<file path="src/rtl/shift_exec_stage_pkg.sv">
// Shared definitions for the MIPS shift execute stage: funct codes, the
// internal shift-op encoding, pipeline entry layouts and the funct decoder.
package shift_pkg;

   localparam int XLEN = 32;
   localparam int AMTW = 5;

   // MIPS funct codes of the six shift instructions
   localparam logic [5:0] FN_SLL  = 6'b000000;
   localparam logic [5:0] FN_SRL  = 6'b000010;
   localparam logic [5:0] FN_SRA  = 6'b000011;
   localparam logic [5:0] FN_SLLV = 6'b000100;
   localparam logic [5:0] FN_SRLV = 6'b000110;
   localparam logic [5:0] FN_SRAV = 6'b000111;

   typedef enum logic [1:0] {
      OP_SLL = 2'd0,
      OP_SRL = 2'd1,
      OP_SRA = 2'd2
   } shift_op_e;

   typedef struct packed {
      shift_op_e op;
      logic      legal;
   } decode_t;

   // Stage 1 holds the operands of a decoded instruction
   typedef struct packed {
      logic [XLEN-1:0] value;
      logic [AMTW-1:0] amount;
      shift_op_e       op;
      logic [4:0]      rd;
      logic            illegal;
   } s1_entry_t;

   // Stage 2 holds the finished writeback payload
   typedef struct packed {
      logic [XLEN-1:0] result;
      logic [4:0]      rd;
      logic            illegal;
   } s2_entry_t;

   // Map a funct field onto the shift op; non-shift functs come back illegal
   function automatic decode_t decode_funct(input logic [5:0] funct);
      decode_t d;
      d.op    = OP_SLL;
      d.legal = 1'b1;
      unique case (funct)
         FN_SLL, FN_SLLV: d.op = OP_SLL;
         FN_SRL, FN_SRLV: d.op = OP_SRL;
         FN_SRA, FN_SRAV: d.op = OP_SRA;
         default:         d.legal = 1'b0;
      endcase
      return d;
   endfunction

endpackage

</file>
<file path="src/rtl/shift_exec_stage_core.sv">
// Combinational 32-bit logarithmic barrel shifter. Each of the five stages
// shifts by 1, 2, 4, 8 or 16 when the matching amount bit is set; right
// shifts fill with the sign bit for arithmetic shifts and zero otherwise.
module shift_core
   import shift_pkg::*;
(
   input  logic [XLEN-1:0] value,
   input  logic [AMTW-1:0] amount,
   input  shift_op_e       op,
   output logic [XLEN-1:0] result
);

   logic [XLEN-1:0] stage [0:AMTW];
   logic            fill;
   logic            left;

   assign fill     = (op == OP_SRA) ? value[XLEN-1] : 1'b0;
   assign left     = (op == OP_SLL);
   assign stage[0] = value;

   for (genvar i = 0; i < AMTW; i++) begin : g_stage
      localparam int SH = 1 << i;
      assign stage[i+1] = !amount[i] ? stage[i] :
                          left       ? {stage[i][XLEN-1-SH:0], {SH{1'b0}}} :
                                       {{SH{fill}}, stage[i][XLEN-1:SH]};
   end

   assign result = stage[AMTW];

endmodule

</file>
<file path="src/rtl/shift_exec_stage.sv">
// Two-stage elastic execute stage for MIPS shifts. Stage 1 latches the
// decoded op, the selected shift amount and the operand; stage 2 latches the
// barrel-shifted result. Valid/ready on both sides; in_ready depends on
// out_ready and pipeline occupancy only, never on in_valid.
module shift_exec_stage
   import shift_pkg::*;
#(
   parameter int DW = 32
) (
   input  logic          clk,
   input  logic          rst_n,
   input  logic          in_valid,
   output logic          in_ready,
   input  logic [5:0]    in_funct,
   input  logic [4:0]    in_shamt,
   input  logic [DW-1:0] in_rs,
   input  logic [DW-1:0] in_rt,
   input  logic [4:0]    in_rd,
   output logic          out_valid,
   input  logic          out_ready,
   output logic [DW-1:0] out_result,
   output logic [4:0]    out_rd,
   output logic          out_illegal
);

   s1_entry_t     s1_q;
   s1_entry_t     s1_d;
   logic          s1_valid;
   s2_entry_t     s2_q;
   s2_entry_t     s2_d;
   logic          s2_valid;
   logic          s2_adv;
   logic          in_fire;
   logic          out_fire;
   decode_t       dec;
   logic [XLEN-1:0] shift_result;
   // Variable shifts only look at rs[4:0]; the upper bits are intentionally dropped
   logic          unused_rs_hi;

   assign unused_rs_hi = ^in_rs[DW-1:AMTW];

   // Handshake: stage 2 refills when empty or draining; stage 1 then frees up
   assign s2_adv   = s1_valid & (~s2_valid | out_ready);
   assign in_ready = ~s1_valid | s2_adv;
   assign in_fire  = in_valid & in_ready;
   assign out_fire = s2_valid & out_ready;

   // Decode funct and select the shift amount for the incoming instruction
   // NOTE: every field gets a value on every path so no latch is inferred.
   always_comb begin
      dec          = decode_funct(in_funct);
      s1_d.value   = in_rt;
      s1_d.amount  = in_funct[2] ? in_rs[AMTW-1:0] : in_shamt;
      s1_d.op      = dec.op;
      s1_d.rd      = in_rd;
      s1_d.illegal = ~dec.legal;
   end

   shift_core u_shift_core (
      .value  (s1_q.value),
      .amount (s1_q.amount),
      .op     (s1_q.op),
      .result (shift_result)
   );

   // Build the writeback payload; illegal ops and writes to $zero yield 0
   always_comb begin
      s2_d         = '0;
      s2_d.rd      = s1_q.rd;
      s2_d.illegal = s1_q.illegal;
      if (!s1_q.illegal && (s1_q.rd != 5'd0)) begin
         s2_d.result = shift_result;
      end
   end

   // Stage 1 register: load on input transfer, empty when handed to stage 2
   // NOTE: sequential state uses non-blocking assignments so every register samples pre-edge values.
   always_ff @(posedge clk or negedge rst_n) begin
      if (!rst_n) begin
         s1_valid <= 1'b0;
         s1_q     <= '0;
      end else begin
         if (in_fire) begin
            s1_valid <= 1'b1;
            s1_q     <= s1_d;
         end else if (s2_adv) begin
            s1_valid <= 1'b0;
         end
      end
   end

   // Stage 2 register: load from stage 1, empty on output transfer
   // NOTE: payload is reset too, because the outputs must read 0 out of reset.
   always_ff @(posedge clk or negedge rst_n) begin
      if (!rst_n) begin
         s2_valid <= 1'b0;
         s2_q     <= '0;
      end else begin
         if (s2_adv) begin
            s2_valid <= 1'b1;
            s2_q     <= s2_d;
         end else if (out_fire) begin
            s2_valid <= 1'b0;
         end
      end
   end

   assign out_valid   = s2_valid;
   assign out_result  = s2_q.result;
   assign out_rd      = s2_q.rd;
   assign out_illegal = s2_q.illegal;

endmodule

</file>
<file path="config.mk">
export PLATFORM = asap7
export DESIGN_NAME = shift_exec_stage
export DESIGN_NICKNAME = d
export VERILOG_FILES = /design/src/rtl/shift_exec_stage_pkg.sv /design/src/rtl/shift_exec_stage_core.sv /design/src/rtl/shift_exec_stage.sv
export SDC_FILE = /design/constraint.sdc
export NUM_CORES = 1
export LEC_CHECK = 0
export BUFFER_PORTS_ARGS = -buffer_cell BUFx2_ASAP7_75t_R
export CAP_MARGIN = 20
export CORE_UTILIZATION = 51
export CORNER = BC
export CTS_CLUSTER_DIAMETER = 20
export DETAILED_ROUTE_END_ITERATION = 16
export PLACE_DENSITY = 0.76
export SYNTH_ARGS = -nofsm -noshare
export SYNTH_HDL_FRONTEND = slang
export SYNTH_HIERARCHICAL = 1
export SYNTH_MINIMUM_KEEP_SIZE = 0
export SYNTH_SLANG_ARGS = --single-unit
</file>
<file path="constraint.sdc">
# times in ps, capacitances in fF
create_clock -name clk -period 295 [get_ports clk]
set_input_delay 29.5 -clock clk [delete_from_list [all_inputs] [get_ports clk]]
set_output_delay 29.5 -clock clk [all_outputs]
set_load 3 [all_outputs]
</file>
==> key figures <==
Die
  – Die height: 17.5 um
  – Starting density of the core: about half
  – Cell Rows: 57
  – Die Width: ~18 um
  – Total die area: 307 um^2
  – Io pins: around 120
  – Core ar.: between 200 and 250 um^2

STA
  – Worst Clk Skew: around 4.2 ps
  – Final Worst Setup Slack: -14.7 ps
  – Final hold slack: -3.14 ps
  – Rel. slew slack: between 40 and 50%
  – Final hold viol count: 2
  – RSZ-0062 raised after global routing: true
  – Worst slew pin tran: 179 ps
  – Fmax: ~3.2 GHz
  – Tmin final: 310 ps
  – Final TNS setup: -142 ps
  – Fin. max-slew vios: 0
  – Crit share post-route: 105%
  – # setup viols final: 24

Synthesis
  – Yosys top cell by area: DFFASRHQNx1
  – Commonest cells in the synthesized netlist: AND2x2 (104), INVx1 (97), DFFASRHQNx1 (85)
  – Synth Cell Area: between 100 and 150 um^2
  – Yosys warns: 33
  – Async set-reset flop share out of synthesis: 100%
  – Most frequent cell after synthesis: AND2x2
  – Yosys reg bits: 85
  – Synth Area per Inst: between 0.1 and 0.15 um^2
  – Post-synthesis cell type count: 43
  – Seq/Total Area, Yosys: 26.2%
  – Mapped Cells: 1,018
  – Synth top area cells: DFFASRHQNx1 (26%), AND2x2 (7.4%), OA211x2 (5.6%)
  – Synth top area share: a little over a quarter
  – Post-synth top flop: DFFASRHQNx1

Place
  – Hpwl dp: 2360 um
  – Port-buffer cells: 96
  – RePlAce Congestion: about 0.63
  – Post-Place Worst Slack: -8.59 ps
  – Count of placed standard cells including taps: between 1,000 and 1,500

Routing
  – Post-DRT Antenna Nets: 0
  – DRC: 0
  – Avg WL per Cell: 2.31 um
  – Vias per cell: a little over 8
  – Drt first pass iters: 4
  – Iter 0 DRT Violations: 304
  – Via count: 11,100
  – Routed WL: between 3000 and 4000 um

Setup path
  – CP startpoint kind: flop
  – WP data required: 331 ps
  – Worst setup path class: reg2reg
  – Worst Setup End Kind: flop
  – CP Max Fanout: 28
  – Crit path DAT: ~350 ps

Global routing
  – First-pass GRT wire length: 4960 um
  – GRT Overall Usage: 12.4%
  – Largest net degree at the start of global routing: just over 50
  – Grt ovf: 0
  – Number of global-route vias before repair: 9,723

Finish
  – Non-filler cells, final: approximately 1,400
  – Area grow syn2layout: 18.2%
  – Final nets: 1,333
  – Core Util, Final: between 60 and 70%
  – Antenna cell count: 0
  – Fraction of layout cells with a size suffix above 1: 45.0%

Clock network
  – CTS Buffer Depth: 2
  – CTS buffer count: 9
  – Clock Sink Count: 85
  – Htree depth: 3
  – CTS root buffer: BUFx4
  – CTS tree: done
  – CTS clk-pin slew, worst paths: between 20 and 25 ps
  – Worst-skew pair later-pin latency: between 50 and 60 ps

Run
  – Max Cap Viol: 0

Hold path
  – Hold Path Class: in2async

Status
  – Status: complete, but fails checks
  – Failing checks: negative hold slack, negative setup slack

Power
  – Power per Cell Area: approximately 13,000 nW/um^2
  – Max rail drop VDD: 4140 uV
  – LEAKAGE: roughly 0.087 uW
## path summary, 6_finish.rpt
path,slack [ps],endpoint,cells after the start,from
worst max-delay path,-15,out_result[10],12,s1_q[7]
worst min-delay path,-3,s1_q[12],1,rst_n
worst max register to register,-15,out_result[10],12,s1_q[7]
worst min register to register,38,out_result[3],1,out_result[3]
max in group asynchronous,235,out_result[9],2,rst_n
min in group clk,2,s1_q[33],3,in_rt[20]
## cells by family (layout without fill, tap and decap cells)
| group | after synthesis | in the layout | synth area share, % |
|---|---|---|---|
| AO/OA/AOI/OAI | 382 | 382 | 37.5 |
| buffers and inverters | 195 | 347 | 9.83 |
| flip-flops | 85 | 85 | 26.2 |
| other | 1 | 85 | 0.0356 |
| AND/OR/NAND/NOR | 355 | 355 | 26.4 |
## worst max-delay path, stage by stage (launching register included)
cell and delay, ps:
DFFASRHQNx1 45, INVx2 16, NOR2x2 14, BUFx6f 21
OA21x2 22, AOI211x1 32, NOR2x1 21, OA222x2 30
OR2x2 14, AO32x1 23, NAND2x1 7, OR4x1 29
OAI21x1 7
## cell usage in the layout, fill, tap and decap left out, types with 4 or more instances in the layout
cell type | netlist | final
OR5x1 | 4 | 4
INVx2 | 0 | 4
AO211x2 | 8 | 8
AO22x1 | 15 | 13
AO21x1 | 66 | 62
BUFx3 | 18 | 75
INVx1 | 97 | 92
BUFx2 | 74 | 134
AO32x1 | 16 | 16
TIEHIx1 | 1 | 85
AO222x2 | 6 | 6
OR3x1 | 45 | 45
OAI21x1 | 40 | 40
AO221x1 | 32 | 32
AO21x2 | 34 | 38
DFFASRHQNx1 | 85 | 85
OA211x2 | 59 | 59
OAI22x1 | 5 | 5
OR4x1 | 46 | 46
BUFx12f | 0 | 7
AO33x2 | 4 | 4
AND2x2 | 104 | 103
AOI21x1 | 17 | 17
BUFx6f | 6 | 17
OA21x2 | 47 | 47
AOI211x1 | 9 | 9
OR2x2 | 21 | 21
AND4x1 | 7 | 7
NOR2x1 | 23 | 22
NAND2x1 | 49 | 49
AOI22x1 | 5 | 5
OA33x2 | 4 | 4
BUFx4 | 0 | 9
AND3x1 | 47 | 47
## registers in the layout, summed over array words and instances (netlist names)
register     cells
s1_q            45
out_result      32
out_rd           5
out_illegal      1
out_valid        1
s1_valid         1
## where the power goes
part | total [uW] | leakage, uW | internal (uW) | switching [uW]
clock | 281 | 0.00132 | 105 | 175
combinational | 1200 | 0.0762 | 579 | 616
sequential | 399 | 0.00939 | 371 | 27.5
total | 1870 | 0.0869 | 1060 | 819
## per-stage QoR
step | hold WS (ps) | instance area [um^2] | total power (uW)
floorplan | 12.6 | 127 | 1320
global placement | 38.0 | 139 | 1540
detailed placement | 38.2 | 139 | 1550
CTS | 0.143 | 143 | 1850
global route | 0.0753 | 145 | 1930
finish | -3.14 | 145 | 1870
## per-layer routing
| metal | up-vias | wire [um] | global-route usage [%] |
|---|---|---|---|
| M7 | - | 0 | 0 |
| M6 | 0 | 0 | 0 |
| M3 | 960 | 1580 | 25.1 |
| M4 | 101 | 437 | 3.57 |
| M2 | 5904 | 1050 | 28.9 |
| M1 | 4105 | - | - |
| M5 | 0 | 97 | 2.97 |
## final cells by class
| class | instances | area [um^2] |
|---|---|---|
| multi-input cells | 737 | 78.8 |
| clock inverters | 6 | 1.04 |
| fillers | 1326 | 93.2 |
| inverters | 97 | 4.33 |
| tie cells | 85 | 3.72 |
| repair buffers | 234 | 20.8 |
| flip-flops and latches | 85 | 32.2 |
| well taps | 114 | 3.32 |
| clock buffers | 10 | 1.09 |
## repair_timing
item,in CTS,in global routing
endpoints found under the hold margin,9,20
pin swaps,5,10
cloned,4,1
endpoints found under the setup margin,30,32
hold buffers,16,20
setup buffers,1,0
gates resized for setup,21,10
Note: power is estimated with default switching activity, not from simulation.
